The PDK used here is IHP SG13G2 with a modified .lib file: the timing, capacitance and power values were changed, while the .lef, .gds and wire RC files are unchanged. All results below are for the modified .lib, and differ from what the original PDK gives.

[config.mk]
export PLATFORM = ihp-sg13g2
export DESIGN_NAME = signed_sum_tube_display
export DESIGN_NICKNAME = d
export VERILOG_FILES = /design/src/rtl/signed_sum_tube_display.sv
export SDC_FILE = /design/constraint.sdc
export NUM_CORES = 1
export LEC_CHECK = 0
export BUFFER_PORTS_ARGS = -buffer_cell sg13g2_buf_2
export CAP_MARGIN = 20
export CORE_AREA = 20 20 83 86
export CTS_CLUSTER_SIZE = 6
export DETAILED_ROUTE_END_ITERATION = 10
export DIE_AREA = 0 0 103 106
export LIB_FILES = /design/modified/sg13g2_stdcell_typ_1p20V_25C.lib
export SYNTH_ARGS = -nofsm -noshare
export SYNTH_HDL_FRONTEND = slang
export SYNTH_SLANG_ARGS = --single-unit
[constraint.sdc]
create_clock -name clk -period 1.1 [get_ports clk]
set_input_delay 0.33 -clock clk [delete_from_list [all_inputs] [get_ports clk]]
set_output_delay 0.33 -clock clk [all_outputs]
set_load 0.01 [all_outputs]
[src/rtl/signed_sum_tube_display.sv]
// Signed 3-bit adder driving a sign digit and a magnitude digit.
// One registered output stage between switches and display tubes.
module signed_sum_tube_display (
  input  logic       clk,
  input  logic       rst,
  input  logic [2:0] a,
  input  logic [2:0] b,
  output logic       tub_sflag_sel,
  output logic       tub_sabsolut_sel,
  output logic [7:0] tub_sflag_control,
  output logic [7:0] tub_sabsolut_control
);

  logic [3:0] sum;
  logic       neg;
  logic [3:0] mag;
  logic [7:0] mag_seg;
  logic [7:0] sign_seg;

  assign sum = {a[2], a} + {b[2], b};
  assign neg = sum[3];
  // -8 negates to 4'b1000, which reads as unsigned 8
  assign mag = neg ? (~sum + 4'd1) : sum;

  always_comb begin
    mag_seg = 8'h00;
    case (mag)
      4'd0:    mag_seg = 8'hFC;
      4'd1:    mag_seg = 8'h60;
      4'd2:    mag_seg = 8'hDA;
      4'd3:    mag_seg = 8'hF2;
      4'd4:    mag_seg = 8'h66;
      4'd5:    mag_seg = 8'hB6;
      4'd6:    mag_seg = 8'hBE;
      4'd7:    mag_seg = 8'hE0;
      4'd8:    mag_seg = 8'hFE;
      default: mag_seg = 8'h00;
    endcase
  end

  always_comb begin
    sign_seg = 8'h00;
    unique case (1'b1)
      neg:     sign_seg = 8'h02;
      default: sign_seg = 8'h00;
    endcase
  end

  always_ff @(posedge clk or posedge rst) begin
    if (rst) begin
      tub_sflag_sel        <= 1'b0;
      tub_sabsolut_sel     <= 1'b0;
      tub_sflag_control    <= 8'h00;
      tub_sabsolut_control <= 8'h00;
    end else begin
      tub_sflag_sel        <= 1'b1;
      tub_sabsolut_sel     <= 1'b1;
      tub_sflag_control    <= sign_seg;
      tub_sabsolut_control <= mag_seg;
    end
  end

endmodule

[ihp-sg13g2_excerpts/config.mk]
# Some lines of ihp-sg13g2/config.mk
# A value set with ?= is a default, which the design's own settings replace.
export DONT_USE_CELLS += \
sg13g2_lgcp_1 \
sg13g2_sighold \
sg13g2_slgcp_1 \
sg13g2_dfrbp_2
export IO_PLACER_V ?= Metal2
export IO_PLACER_H ?= Metal3
export MIN_ROUTING_LAYER    ?= Metal2
export MAX_ROUTING_LAYER    ?= Metal5
[ihp-sg13g2_excerpts/tech.lef]
# Some lines of ihp-sg13g2/lef/sg13g2_tech.lef
LAYER Metal1
  TYPE ROUTING ;
  DIRECTION HORIZONTAL ;
  PITCH 0.42 ;
  WIDTH 0.16 ;
END Metal1
LAYER Metal2
  TYPE ROUTING ;
  DIRECTION VERTICAL ;
  PITCH 0.48 ;
  WIDTH 0.20 ;
END Metal2
LAYER Metal3
  TYPE ROUTING ;
  DIRECTION HORIZONTAL ;
  PITCH 0.42 ;
  WIDTH 0.20 ;
END Metal3
LAYER Metal4
  TYPE ROUTING ;
  DIRECTION VERTICAL ;
  PITCH 0.48 ;
  WIDTH 0.20 ;
END Metal4
LAYER Metal5
  TYPE ROUTING ;
  DIRECTION HORIZONTAL ;
  PITCH 0.42 ;
  WIDTH 0.20 ;
END Metal5
# Some lines of ihp-sg13g2/lef/sg13g2_stdcell.lef
SITE CoreSite
  CLASS CORE ;
  SIZE 0.48 BY 3.78 ;
END CoreSite
[ihp-sg13g2_excerpts/setRC.tcl]
# Some lines of ihp-sg13g2/setRC.tcl
# Resistance in kohm and capacitance in pF, per um of wire. Final timing uses extracted values instead.
set_layer_rc -layer Metal2 -resistance 2.53519E-03 -capacitance 1.69121E-04
set_layer_rc -layer Metal3 -resistance 1.54329E-03 -capacitance 1.82832E-04
set_layer_rc -layer Metal4 -resistance 6.31424E-04 -capacitance 1.66454E-04
set_layer_rc -layer Metal5 -resistance 6.84051E-04 -capacitance 8.57431E-05
set_wire_rc -signal -resistance 2.07259E-03 -capacitance 1.73072E-04
set_wire_rc -clock -resistance 2.48603E-03 -capacitance 1.44812E-04
[ihp-sg13g2_excerpts/modified/cells.lib]
/* modified .lib (not the original values) */
/* An excerpt, not the whole library; the values are the modified ones that the flow read. It holds,
   for a selection of cell families, the type with the most instances after synthesis (run 1). It
   also covers part of the worst setup path after layout (run 1). Delay tables are given for some
   arcs of that path, cut to the rows and columns near its slews and loads. Of an arc's conditions,
   only those that set its delay on the path are kept. The other tables are samples, cut to their
   first index points. Other cells, attributes and tables are omitted. */
/* /design/modified/sg13g2_stdcell_typ_1p20V_25C.lib (modified) */
library (sg13g2_stdcell_typ_1p20V_25C) {
  delay_model : table_lookup;
  capacitive_load_unit (1,pf);
  leakage_power_unit : "1pW";
  time_unit : "1ns";
  voltage_unit : "1V";
  nom_voltage : 1.2;
  power_lut_template (POWER_7x7ds1) {
    variable_1 : input_transition_time;
    variable_2 : total_output_net_capacitance;
  }
  lu_table_template (TIMING_DELAY_7x7ds1) {
    variable_1 : input_net_transition;
    variable_2 : total_output_net_capacitance;
  }
  power_lut_template (passive_POWER_7x1ds1) {
    variable_1 : input_transition_time;
  }
  cell (sg13g2_a22oi_1) {
    area : 10.8486;
    cell_leakage_power : 213.852;
    pin (Y) {
      direction : "output";
      function : "!((A1*A2)+(B1*B2))";
      timing () {
        related_pin : "A1";
        timing_sense : negative_unate;
        timing_type : combinational;
        cell_rise (TIMING_DELAY_7x7ds1) {
          index_1 ("0.0186, 0.0966");
          index_2 ("0.001, 0.0234");
          values ( \
            "0.0616458, 0.211527", \
            "0.0935119, 0.249496" \
          );
        }
      }
    }
    pin (A1) {
      direction : "input";
      capacitance : 0.00263807;
    }
    pin (A2) {
      direction : "input";
      capacitance : 0.00263134;
    }
    pin (B1) {
      direction : "input";
      capacitance : 0.00258219;
    }
    pin (B2) {
      direction : "input";
      capacitance : 0.00256308;
    }
  }
  cell (sg13g2_and2_1) {
    area : 9.072;
    cell_leakage_power : 172.013;
    pin (X) {
      direction : "output";
      function : "(A*B)";
      timing () {
        related_pin : "A";
        timing_sense : positive_unate;
        timing_type : combinational;
        cell_rise (TIMING_DELAY_7x7ds1) {
          index_1 ("0.0186, 0.0966, 0.174");
          index_2 ("0.001, 0.0234");
          values ( \
            "0.0483972, 0.0986099", \
            "0.0718957, 0.122819", \
            "0.087316, 0.138842" \
          );
        }
      }
    }
    pin (A) {
      direction : "input";
      capacitance : 0.00241543;
    }
    pin (B) {
      direction : "input";
      capacitance : 0.00240931;
    }
  }
  cell (sg13g2_buf_1) {
    area : 7.2576;
    cell_leakage_power : 129.071;
    pin (X) {
      direction : "output";
      function : "A";
      internal_power () {
        related_pin : "A";
        rise_power (POWER_7x7ds1) {
          index_1 ("0.0186, 0.0966, 0.174");
          index_2 ("0.001, 0.0234, 0.039");
          values ( \
            "0.00531441, 0.00569571, 0.00568592", \
            "0.00506204, 0.00537457, 0.005446", \
            "0.00509737, 0.00532664, 0.00533466" \
          );
        }
      }
    }
    pin (A) {
      direction : "input";
      capacitance : 0.00196915;
    }
  }
  cell (sg13g2_buf_2) {
    area : 9.072;
    pin (X) {
      direction : "output";
      function : "A";
      timing () {
        related_pin : "A";
        timing_sense : positive_unate;
        timing_type : combinational;
        cell_rise (TIMING_DELAY_7x7ds1) {
          index_1 ("0.0186, 0.0966, 0.174");
          index_2 ("0.001, 0.0468, 0.078");
          values ( \
            "0.0499008, 0.11232, 0.151271", \
            "0.0832225, 0.146603, 0.185512", \
            "0.104782, 0.169482, 0.20845" \
          );
        }
      }
    }
    pin (A) {
      direction : "input";
      capacitance : 0.00227876;
    }
  }
  cell (sg13g2_dfrbpq_1) {
    area : 48.9888;
    cell_leakage_power : 867.877;
    pin (Q) {
      direction : "output";
      function : "IQ";
      timing () {
        related_pin : "CLK";
        timing_sense : non_unate;
        timing_type : rising_edge;
        cell_rise (TIMING_DELAY_7x7ds1) {
          index_1 ("0.0186, 0.0966");
          index_2 ("0.001, 0.0234, 0.039");
          values ( \
            "0.131302, 0.186107, 0.222492", \
            "0.162862, 0.21815, 0.254633" \
          );
        }
      }
    }
    pin (CLK) {
      direction : "input";
      capacitance : 0.00329592;
      internal_power () {
        rise_power (passive_POWER_7x1ds1) {
          index_1 ("0.0186, 0.0966");
          values ( \
            "0.0129248, 0.0124728" \
          );
        }
      }
    }
    pin (D) {
      direction : "input";
      capacitance : 0.00168935;
    }
    pin (RESET_B) {
      direction : "input";
      capacitance : 0.00605313;
    }
    ff (IQ,IQN) {
      clear : "RESET_B'";
      clocked_on : "CLK";
      next_state : "D";
    }
  }
  cell (sg13g2_inv_1) {
    area : 5.4432;
    cell_leakage_power : 74.3438;
    pin (Y) {
      direction : "output";
      function : "!(A)";
      timing () {
        related_pin : "A";
        timing_sense : negative_unate;
        timing_type : combinational;
        cell_rise (TIMING_DELAY_7x7ds1) {
          index_1 ("0.0186, 0.0966");
          index_2 ("0.001, 0.0234");
          values ( \
            "0.0252946, 0.104423", \
            "0.0489951, 0.156676" \
          );
        }
      }
    }
    pin (A) {
      direction : "input";
      capacitance : 0.00237998;
    }
  }
  cell (sg13g2_mux2_1) {
    area : 18.144;
    cell_leakage_power : 376.899;
    pin (X) {
      direction : "output";
      function : "(!S*A0)+(S*A1)";
      timing () {
        related_pin : "A0";
        timing_sense : positive_unate;
        timing_type : combinational;
        cell_fall (TIMING_DELAY_7x7ds1) {
          index_1 ("0.0186, 0.0966");
          index_2 ("0.001, 0.0234");
          values ( \
            "0.079692, 0.140725", \
            "0.105602, 0.167529" \
          );
        }
      }
      internal_power () {
        related_pin : "S";
        rise_power (POWER_7x7ds1) {
          index_1 ("0.0186, 0.0966, 0.174");
          index_2 ("0.001, 0.0234");
          values ( \
            "0.0114367, 0.0119163", \
            "0.0113216, 0.0117769", \
            "0.0112823, 0.0116484" \
          );
        }
      }
    }
    pin (A0) {
      direction : "input";
      capacitance : 0.00233566;
    }
    pin (A1) {
      direction : "input";
      capacitance : 0.00242307;
    }
    pin (S) {
      direction : "input";
      capacitance : 0.00424226;
    }
  }
  cell (sg13g2_mux2_2) {
    area : 19.9584;
    pin (X) {
      direction : "output";
      function : "(!S*A0)+(S*A1)";
      timing () {
        related_pin : "S";
        timing_sense : negative_unate;
        timing_type : combinational;
        when : "(A0 * !A1)";
        cell_fall (TIMING_DELAY_7x7ds1) {
          index_1 ("0.0966, 0.174, 0.3294");
          index_2 ("0.001, 0.0468");
          values ( \
            "0.15852, 0.223174", \
            "0.175992, 0.240486", \
            "0.201118, 0.265577" \
          );
        }
      }
    }
    pin (A0) {
      direction : "input";
      capacitance : 0.00232855;
    }
    pin (A1) {
      direction : "input";
      capacitance : 0.00241523;
    }
    pin (S) {
      direction : "input";
      capacitance : 0.00423543;
    }
  }
  cell (sg13g2_nand2_1) {
    area : 7.2576;
    cell_leakage_power : 177.928;
    pin (Y) {
      direction : "output";
      function : "!(A*B)";
      timing () {
        related_pin : "A";
        timing_sense : negative_unate;
        timing_type : combinational;
        cell_rise (TIMING_DELAY_7x7ds1) {
          index_1 ("0.0186, 0.0966");
          index_2 ("0.001, 0.0234");
          values ( \
            "0.0240811, 0.0920719", \
            "0.0463279, 0.137284" \
          );
        }
      }
    }
    pin (A) {
      direction : "input";
      capacitance : 0.00300137;
    }
    pin (B) {
      direction : "input";
      capacitance : 0.00309724;
    }
  }
  cell (sg13g2_nor3_1) {
    area : 9.072;
    cell_leakage_power : 174.004;
    pin (Y) {
      direction : "output";
      function : "!(A+B+C)";
      timing () {
        related_pin : "A";
        timing_sense : negative_unate;
        timing_type : combinational;
        cell_rise (TIMING_DELAY_7x7ds1) {
          index_1 ("0.0186, 0.0966");
          index_2 ("0.001, 0.0234, 0.039");
          values ( \
            "0.0568073, 0.203945, 0.304985", \
            "0.0757316, 0.224208, 0.325564" \
          );
        }
      }
    }
    pin (A) {
      direction : "input";
      capacitance : 0.00240878;
    }
    pin (B) {
      direction : "input";
      capacitance : 0.00241781;
    }
    pin (C) {
      direction : "input";
      capacitance : 0.00231901;
    }
  }
  cell (sg13g2_o21ai_1) {
    area : 9.072;
    cell_leakage_power : 181.095;
    pin (Y) {
      direction : "output";
      function : "!((A1+A2)*B1)";
      timing () {
        related_pin : "A1";
        timing_sense : negative_unate;
        timing_type : combinational;
        cell_rise (TIMING_DELAY_7x7ds1) {
          index_1 ("0.0186, 0.0966, 0.174");
          index_2 ("0.001, 0.0234, 0.039");
          values ( \
            "0.0441154, 0.147594, 0.218449", \
            "0.0629299, 0.168981, 0.240024", \
            "0.0751634, 0.187285, 0.258587" \
          );
        }
      }
    }
    pin (A1) {
      direction : "input";
      capacitance : 0.00360756;
    }
    pin (A2) {
      direction : "input";
      capacitance : 0.00357444;
    }
    pin (B1) {
      direction : "input";
      capacitance : 0.0034343;
    }
  }
  cell (sg13g2_or2_1) {
    area : 9.072;
    cell_leakage_power : 152.81;
    pin (X) {
      direction : "output";
      function : "(A+B)";
      timing () {
        related_pin : "A";
        timing_sense : positive_unate;
        timing_type : combinational;
        cell_rise (TIMING_DELAY_7x7ds1) {
          index_1 ("0.0186, 0.0966, 0.174");
          index_2 ("0.001, 0.0234");
          values ( \
            "0.0501664, 0.108883", \
            "0.0832421, 0.142425", \
            "0.104572, 0.164529" \
          );
        }
      }
    }
    pin (A) {
      direction : "input";
      capacitance : 0.00219719;
    }
    pin (B) {
      direction : "input";
      capacitance : 0.00204444;
    }
  }
  cell (sg13g2_tiehi) {
    area : 7.2576;
    cell_leakage_power : 132.391;
    pin (L_HI) {
      direction : "output";
      function : "1";
    }
  }
  cell (sg13g2_xnor2_1) {
    area : 14.5152;
    cell_leakage_power : 389.534;
    pin (Y) {
      direction : "output";
      function : "!(A^B)";
      timing () {
        related_pin : "A";
        timing_sense : non_unate;
        timing_type : combinational;
        cell_rise (TIMING_DELAY_7x7ds1) {
          index_1 ("0.0186, 0.0966");
          index_2 ("0.001, 0.0234");
          values ( \
            "0.0549401, 0.188279", \
            "0.0827572, 0.220769" \
          );
        }
      }
    }
    pin (A) {
      direction : "input";
      capacitance : 0.00505961;
    }
    pin (B) {
      direction : "input";
      capacitance : 0.00457948;
    }
  }
}
# results with the modified .lib
# Use of the excerpt's cells after synthesis (run 1)
# synth_cells_by_type
cell	count	total_area_um2
buf_1	11	79.8
dfrbpq_1	9	440.9
nand2_1	6	43.5
o21ai_1	5	45.4
mux2_1	4	72.6
a22oi_1	4	43.4
nor3_1	4	36.3
xnor2_1	3	43.5
and2_1	3	27.2
buf_2	3	27.2
or2_1	2	18.1
mux2_2	1	20.0
tiehi	1	7.3
inv_1	1	5.4
other types (12)	20	205.0
total	77	1115.7

# Slew, load and delay along the final worst setup path (run 1)
# With extracted wires. A load is pins plus wire; the timer also models wire resistance, so a delay can differ from the table's value at that load.
# layout_path_start
path_kind	input -> register
input_arrival_ns	0.3300
# layout_path_arcs
cell	arc	edges	input_wire_delay_ns	input_transition_ns	fanout	output_load_pF	cell_delay_ns	t_out_ns
buf_2	A -> X	rise -> rise	0.0000	0.0001	6	0.0246	0.0740	0.4040
xnor2_1	A -> Y	rise -> rise	0.0002	0.0526	5	0.0206	0.1853	0.5894
mux2_2	S -> X	rise -> fall	0.0002	0.1957	1	0.0035	0.1830	0.7726
mux2_1	A0 -> X	fall -> fall	0.0000	0.0331	1	0.0035	0.0912	0.8639
mux2_1	A0 -> X	fall -> fall	0.0000	0.0300	1	0.0044	0.0928	0.9567
# layout_path_end
arrival_ns	0.9568
required_ns	1.1483
setup_slack_ns	0.1915

# results with the modified .lib
==> results of run 1 <==
-- worst max-delay path, stage by stage --
cell     delay (ns)
buf_2          0.07
xnor2_1        0.19
mux2_2         0.18
mux2_1         0.09
mux2_1         0.09
-- Yosys cell counts --
cell	number
buf_1	11
dfrbpq_1	9
nand2_1	6
o21ai_1	5
a22oi_1	4
mux2_1	4
nor2_1	4
nor3_1	4
a21oi_1	3
and2_1	3
buf_2	3
xnor2_1	3
nand2b_1	2
nand3_1	2
or2_1	2
xor2_1	2
a21o_1	1
a221oi_1	1
inv_1	1
mux2_2	1
nand3b_1	1
nand4_1	1
or2_2	1
or4_1	1
tiehi	1
tielo	1
-- sequential cells by signal, summed over array words and instances, names as in the netlist --
| register | count |
|---|---|
| tub_sflag_control | 1 |
| tub_sabsolut_control | 7 |
| tub_sflag_sel | 1 |
-- kinds of logic after synthesis --
family                 after synthesis
other                                2
XOR/XNOR                             5
multiplexers                         5
flip-flops                           9
AO/OA/AOI/OAI                       14
buffers and inverters               15
AND/OR/NAND/NOR                     27
-- layout make-up --
cell class	instances	area share
Clock buffer	4	0.03244
Inverter	1	0.004231
Multi-Input combinational cell	51	0.4260
Sequential cell	9	0.3427
Tie cell	9	0.05078
Timing Repair Buffer	21	0.1439
-- cell usage in the layout, fill, tap and decap left out, drive strengths merged --
cell	synthesis	layout
tiehi	1	1
nor2	4	4
nand3b	1	1
a221oi	1	1
o21ai	5	5
nand3	2	2
nand2	6	6
buf	14	25
and2	3	3
xnor2	3	3
dfrbpq	9	9
or4	1	1
mux2	5	5
xor2	2	2
nand2b	2	2
nor3	4	4
or2	3	3
nand4	1	1
a21oi	3	3
a21o	1	1
a22oi	4	4
inv	1	1
tielo	1	8
-- path summary, 6_finish.rpt --
kind                       start                 endpoint  slack (ns)  depth (start not counted)
worst max-delay path        a[2]  tub_sabsolut_control[4]        0.19                          5
worst min-delay path        a[0]  tub_sabsolut_control[6]        0.40                          2
max in group asynchronous    rst     tub_sflag_control[1]        0.47                          3
min in group asynchronous    rst  tub_sabsolut_control[5]        0.48                          2
-- where the power goes --
part / switching [µW] / total (µW) / internal [µW]
Combinational: 81.3 / 163 / 81.6
Clock: 75.4 / 156 / 80.7
Sequential: 4.45 / 553 / 548
Total: 161 / 872 / 711
-- through the flow --
step	setup slack, ns	total power [µW]	utilization	instance area (µm²)
final	0.1915	872.3	0.3409	1286
after global routing	0.1392	909.2	0.3409	1286
after CTS	0.1972	875.6	0.3409	1286
after detailed placement	0.04900	722.2	0.3298	1245
after global placement	0.07123	719.7	0.3298	1245
after floorplan	0.08257	674.7	-	1167
-- layer usage --
layer / vias to the layer above / routed length [µm]
Metal1: 289 / -
Metal3: 0 / 1144
Metal5: - / 0
Metal2: 234 / 1024
Metal4: 0 / 0
==> metrics.yaml, run 1 <==
status:
  outcome: "finished clean"
cts:
  cts.repair.resized: 0
  cts_tree: "done"
  cts_num_sinks: 9
  cts-htree-levels: 1
  hold_buffers: 0
  cts.clk_slew.worst_paths_ns: 0.05
  cts.path.max_buffers: 2
  root_buffer: "buf_2"
  postCtsSetupBuffers: 0
  numCtsBuffers: 3
die:
  die_x_um: 103
  start_util: 0.2957
  taps: 0
  placementRows: 16
  dieArea_um2: 10920
  io_pins: 26
  dieHeight_um: 106
  coreArea_um2: 3774
global_route:
  grt.total_usage: 0.03083
  grt-ovfl-total: 0
  first_global_vias: 588
  metal3_usage: 0.05365
  grt_pass1_wl_um: 3556
  metal4_usage: 0
  grt_max_degree: 9
  metal2_usage: 0.07218
  grt-busiest-layer: "Metal2"
  antenna_found_initial: 0
yosys:
  synth_comb_area_leader: "simple AND/OR/NAND/NOR gates"
  synth_area_per_cell_um2: 14.49
  netlist_area_um2: 1116
  synthCells: 77
  yosys.area.top_type: "dfrbpq_1"
  muxShareOfSynthArea: 0.08294
  synth-simple-area-share: 0.2147
  synth_top_area_frac: 0.3952
  synthXorXnorAreaFrac: 0.06505
  yosys-top-cells-area: "dfrbpq_1 40%, buf_1 7.2%, mux2_1 6.5%, o21ai_1 4.1%, nand2_1 3.9%"
  ys_warn_count: 2
  ys_seq_area_frac: 0.3952
  synth.distinct_cells: 26
  ys_ff_latch: 9
  synth_compound_area_frac: 0.1283
detailed_routing:
  vias: 523
  drtIter0Drc: 14
  wirelength_um: 2169
  drtAntennaViolNets: 0
  drt_first_pass_iters: 4
  avgViaCountPerCell: 5.505
  drc: 0
  routedWlPerCell_um: 22.83
timing:
  post-route-min-period_ns: 0.9085
  slew_viol_final: 0
  drv_fanout: 0
  setup_violations: 0
  hold_viol_final: 0
  max_clock_freq_mhz: 1101
  worst_pin_slew_ns: 0.1994
  relSlewSlack: 0.9205
  fin_hold_ws_ns: 0.3951
  rsz0062_at_grt: "no"
  fin_crit_sh: 0.8259
  tns_ns: 0
power_and_ir_drop:
  power_density_nw_per_um2: 678.1
  vdd_drop_max_mv: 0.9921
  p_leak_uw: 0.3492
min_path:
  hold_path.class: "primary input to flop"
final_layout:
  areaGrowthSynthToFinish_pct: 15.28
  layout.nets: 104
  antenna_cells: 0
  finalNonFillerCells: 95
  seqCellArea_um2: 440.9
  multi_input_area_um2: 547.9
  drive_gt1_frac: 0.2526
  nFillCells: 261
placed_design:
  place_congestion: 0.5569
  dp_cells: 91
  io_buffers: 17
  hpwl_um: 1792
critical_path:
  worstSetupEndpointType: "flop"
  arrival_ns: 0.96
  crit_fanout: 6
  worstSetupPathType: "primary input to flop"
  start_kind: "primary input"
  crit_required_ns: 1.15
job:
  maxCapViolCount: 0
(Power assumes the default switching activity.)
==> run 2, diff against run 1 <==
==> constraint.sdc (replaced) <==
create_clock -name clk -period 0.8 [get_ports clk]
set_input_delay 0.24 -clock clk [delete_from_list [all_inputs] [get_ports clk]]
set_output_delay 0.24 -clock clk [all_outputs]
set_load 0.01 [all_outputs]
# results with the modified .lib
==> run 2 against run 1 <==
  * Sequential share of layout area shrank 5.4 points
  * Die area is the same
  * Clock power rose by 35%
  * Critical endpoint unchanged
  * Cell area grew 19%
  * Cell count up 32%
  * Highest routed layer is now Metal4
  * Count of clock-buffer cells in the layout unchanged
  * Via count rose by 19%
  * Largest cell class unchanged
  * Combinational power is 63% higher
  * Critical path type unchanged
==> metrics.yaml, run 2 (synthesis gave the netlist of run 1 again) <==
status:
  outcome: "finished clean"
final_layout:
  regMostFlops: "tub_sabsolut_control"
  nFillCells: 249
  largest_reg_flops: 7
  layout_commonest_cell: "buf_1"
  final_cell_mix: "27 x buf_1, 26 x buf_2, 9 x dfrbpq_1, 8 x tielo, 6 x nand2_1"
  multi_input_area_um2: 547.9
  layout.nets: 134
  drive_gt1_frac: 0.2400
  areaGrowthSynthToFinish_pct: 37.07
  reg_top3: "tub_sabsolut_control x7, tub_sflag_control x1, tub_sflag_sel x1"
  utilization: 0.4053
  antenna_cells: 0
  seqCellArea_um2: 440.9
  finalNonFillerCells: 125
timing:
  max_clock_freq_mhz: 1274
  slew_viol_final: 0
  post-route-min-period_ns: 0.7851
  drv_fanout: 0
  hold_viol_final: 0
  relSlewSlack: 0.9437
  fin_crit_sh: 0.9814
  setup_violations: 0
  tns_ns: 0
  worst_pin_slew_ns: 0.1410
cts:
  cts-htree-levels: 1
  root_buffer: "buf_2"
  cts_num_sinks: 9
  cts_tree: "done"
  cts.clk_slew.worst_paths_ns: 0.05
  hold_buffers: 0
  cts.path.max_buffers: 2
  numCtsBuffers: 3
placed_design:
  place_congestion: 0.5380
  hpwl_um: 1958
  io_buffers: 17
  dp_cells: 119
critical_path:
  crit_slowest_cell: "xnor2_1"
  worstSetupPathType: "primary input to flop"
  worstSetupEndpointType: "flop"
  path_cells: "buf_2, xnor2_1, buf_2, buf_1, xnor2_1, mux2_1, mux2_1"
  crit_fanout: 4
  max_stage_delay_ns: 0.11
  arrival_ns: 0.83
  start_kind: "primary input"
  crit_required_ns: 0.85
global_route:
  grt_pass1_wl_um: 3801
  grt_max_degree: 8
  grt-ovfl-total: 0
  grt.total_usage: 0.03160
  first_global_vias: 657
  antenna_found_initial: 0
die:
  coreArea_um2: 3774
  taps: 0
  placementRows: 16
  die_x_um: 103
  start_util: 0.2957
  dieArea_um2: 10920
  io_pins: 26
  dieHeight_um: 106
detailed_routing:
  avgViaCountPerCell: 4.960
  wirelength_um: 2267
  drtIter0Drc: 45
  vias: 620
  drt_first_pass_iters: 4
  routedWlPerCell_um: 18.14
  drc: 0
  drtAntennaViolNets: 0
power_and_ir_drop:
  p_total_uw: 1238
  power_density_nw_per_um2: 809.5
  vdd_drop_max_mv: 1.461
  p_leak_uw: 0.3172
job:
  maxCapViolCount: 0
min_path:
  hold_path.class: "primary input to asynchronous set/reset pin"
## run 2: cell types whose count changed in the layout (fill, tap and decap cells not counted)
cell   delta
buf_1    +24
buf_2     +5
buf_8     +1
## run 2: timing repair
action / in CTS / in global routing
resized for setup: 0 / 2
setup endpoints to repair: 0 / 1
setup buffers: 0 / 2
## run 2: area by class of cell
type	instances	share of cell area
clock buffers	4	0.02728
inverters	1	0.003559
flip-flops and latches	9	0.2883
repair buffers	51	0.2800
tie cells	9	0.04270
multi-input cells	51	0.3582
## run 2: stage by stage
stage	hold WS [ns]	area [µm²]	worst slack (ns)
finish	0.3280	1530	0.01488
global route	0.3264	1530	-0.002293
CTS	0.3301	1499	0.03053
detailed placement	0.4348	1457	-0.1148
global placement	0.4353	1457	-0.08962
floorplan	0.3517	1234	-0.1274
## run 2: worst paths after layout
path	startpoint	endpoint	slack (ns)	cells past startpoint
max	a[2]	tub_sabsolut_control[4]	0.01	7
min	rst	tub_sabsolut_control[4]	0.33	2
max in group asynchronous	rst	tub_sabsolut_control[1]	0.31	3
min in group clk	a[0]	tub_sabsolut_control[6]	0.33	3
## run 2: per-layer routing
layer | track usage | vias to the layer above | wire (µm)
Metal1 | - | 349 | -
Metal3 | 0.04542 | 11 | 1057
Metal2 | 0.08736 | 260 | 1167
Metal4 | 0 | 0 | 42
Metal5 | 0 | - | 0
## run 2: worst max-delay path: cells and delay by family
kind	cells	cell delay (ns)
xor gates and xnor gates	2	0.19
muxes	2	0.19
buffers and inverters	3	0.20
## run 2: power by group
part,switching (µW),internal (µW)
sequential,6.05,755
clock,100,111
combinational,122,144
total,228,1010
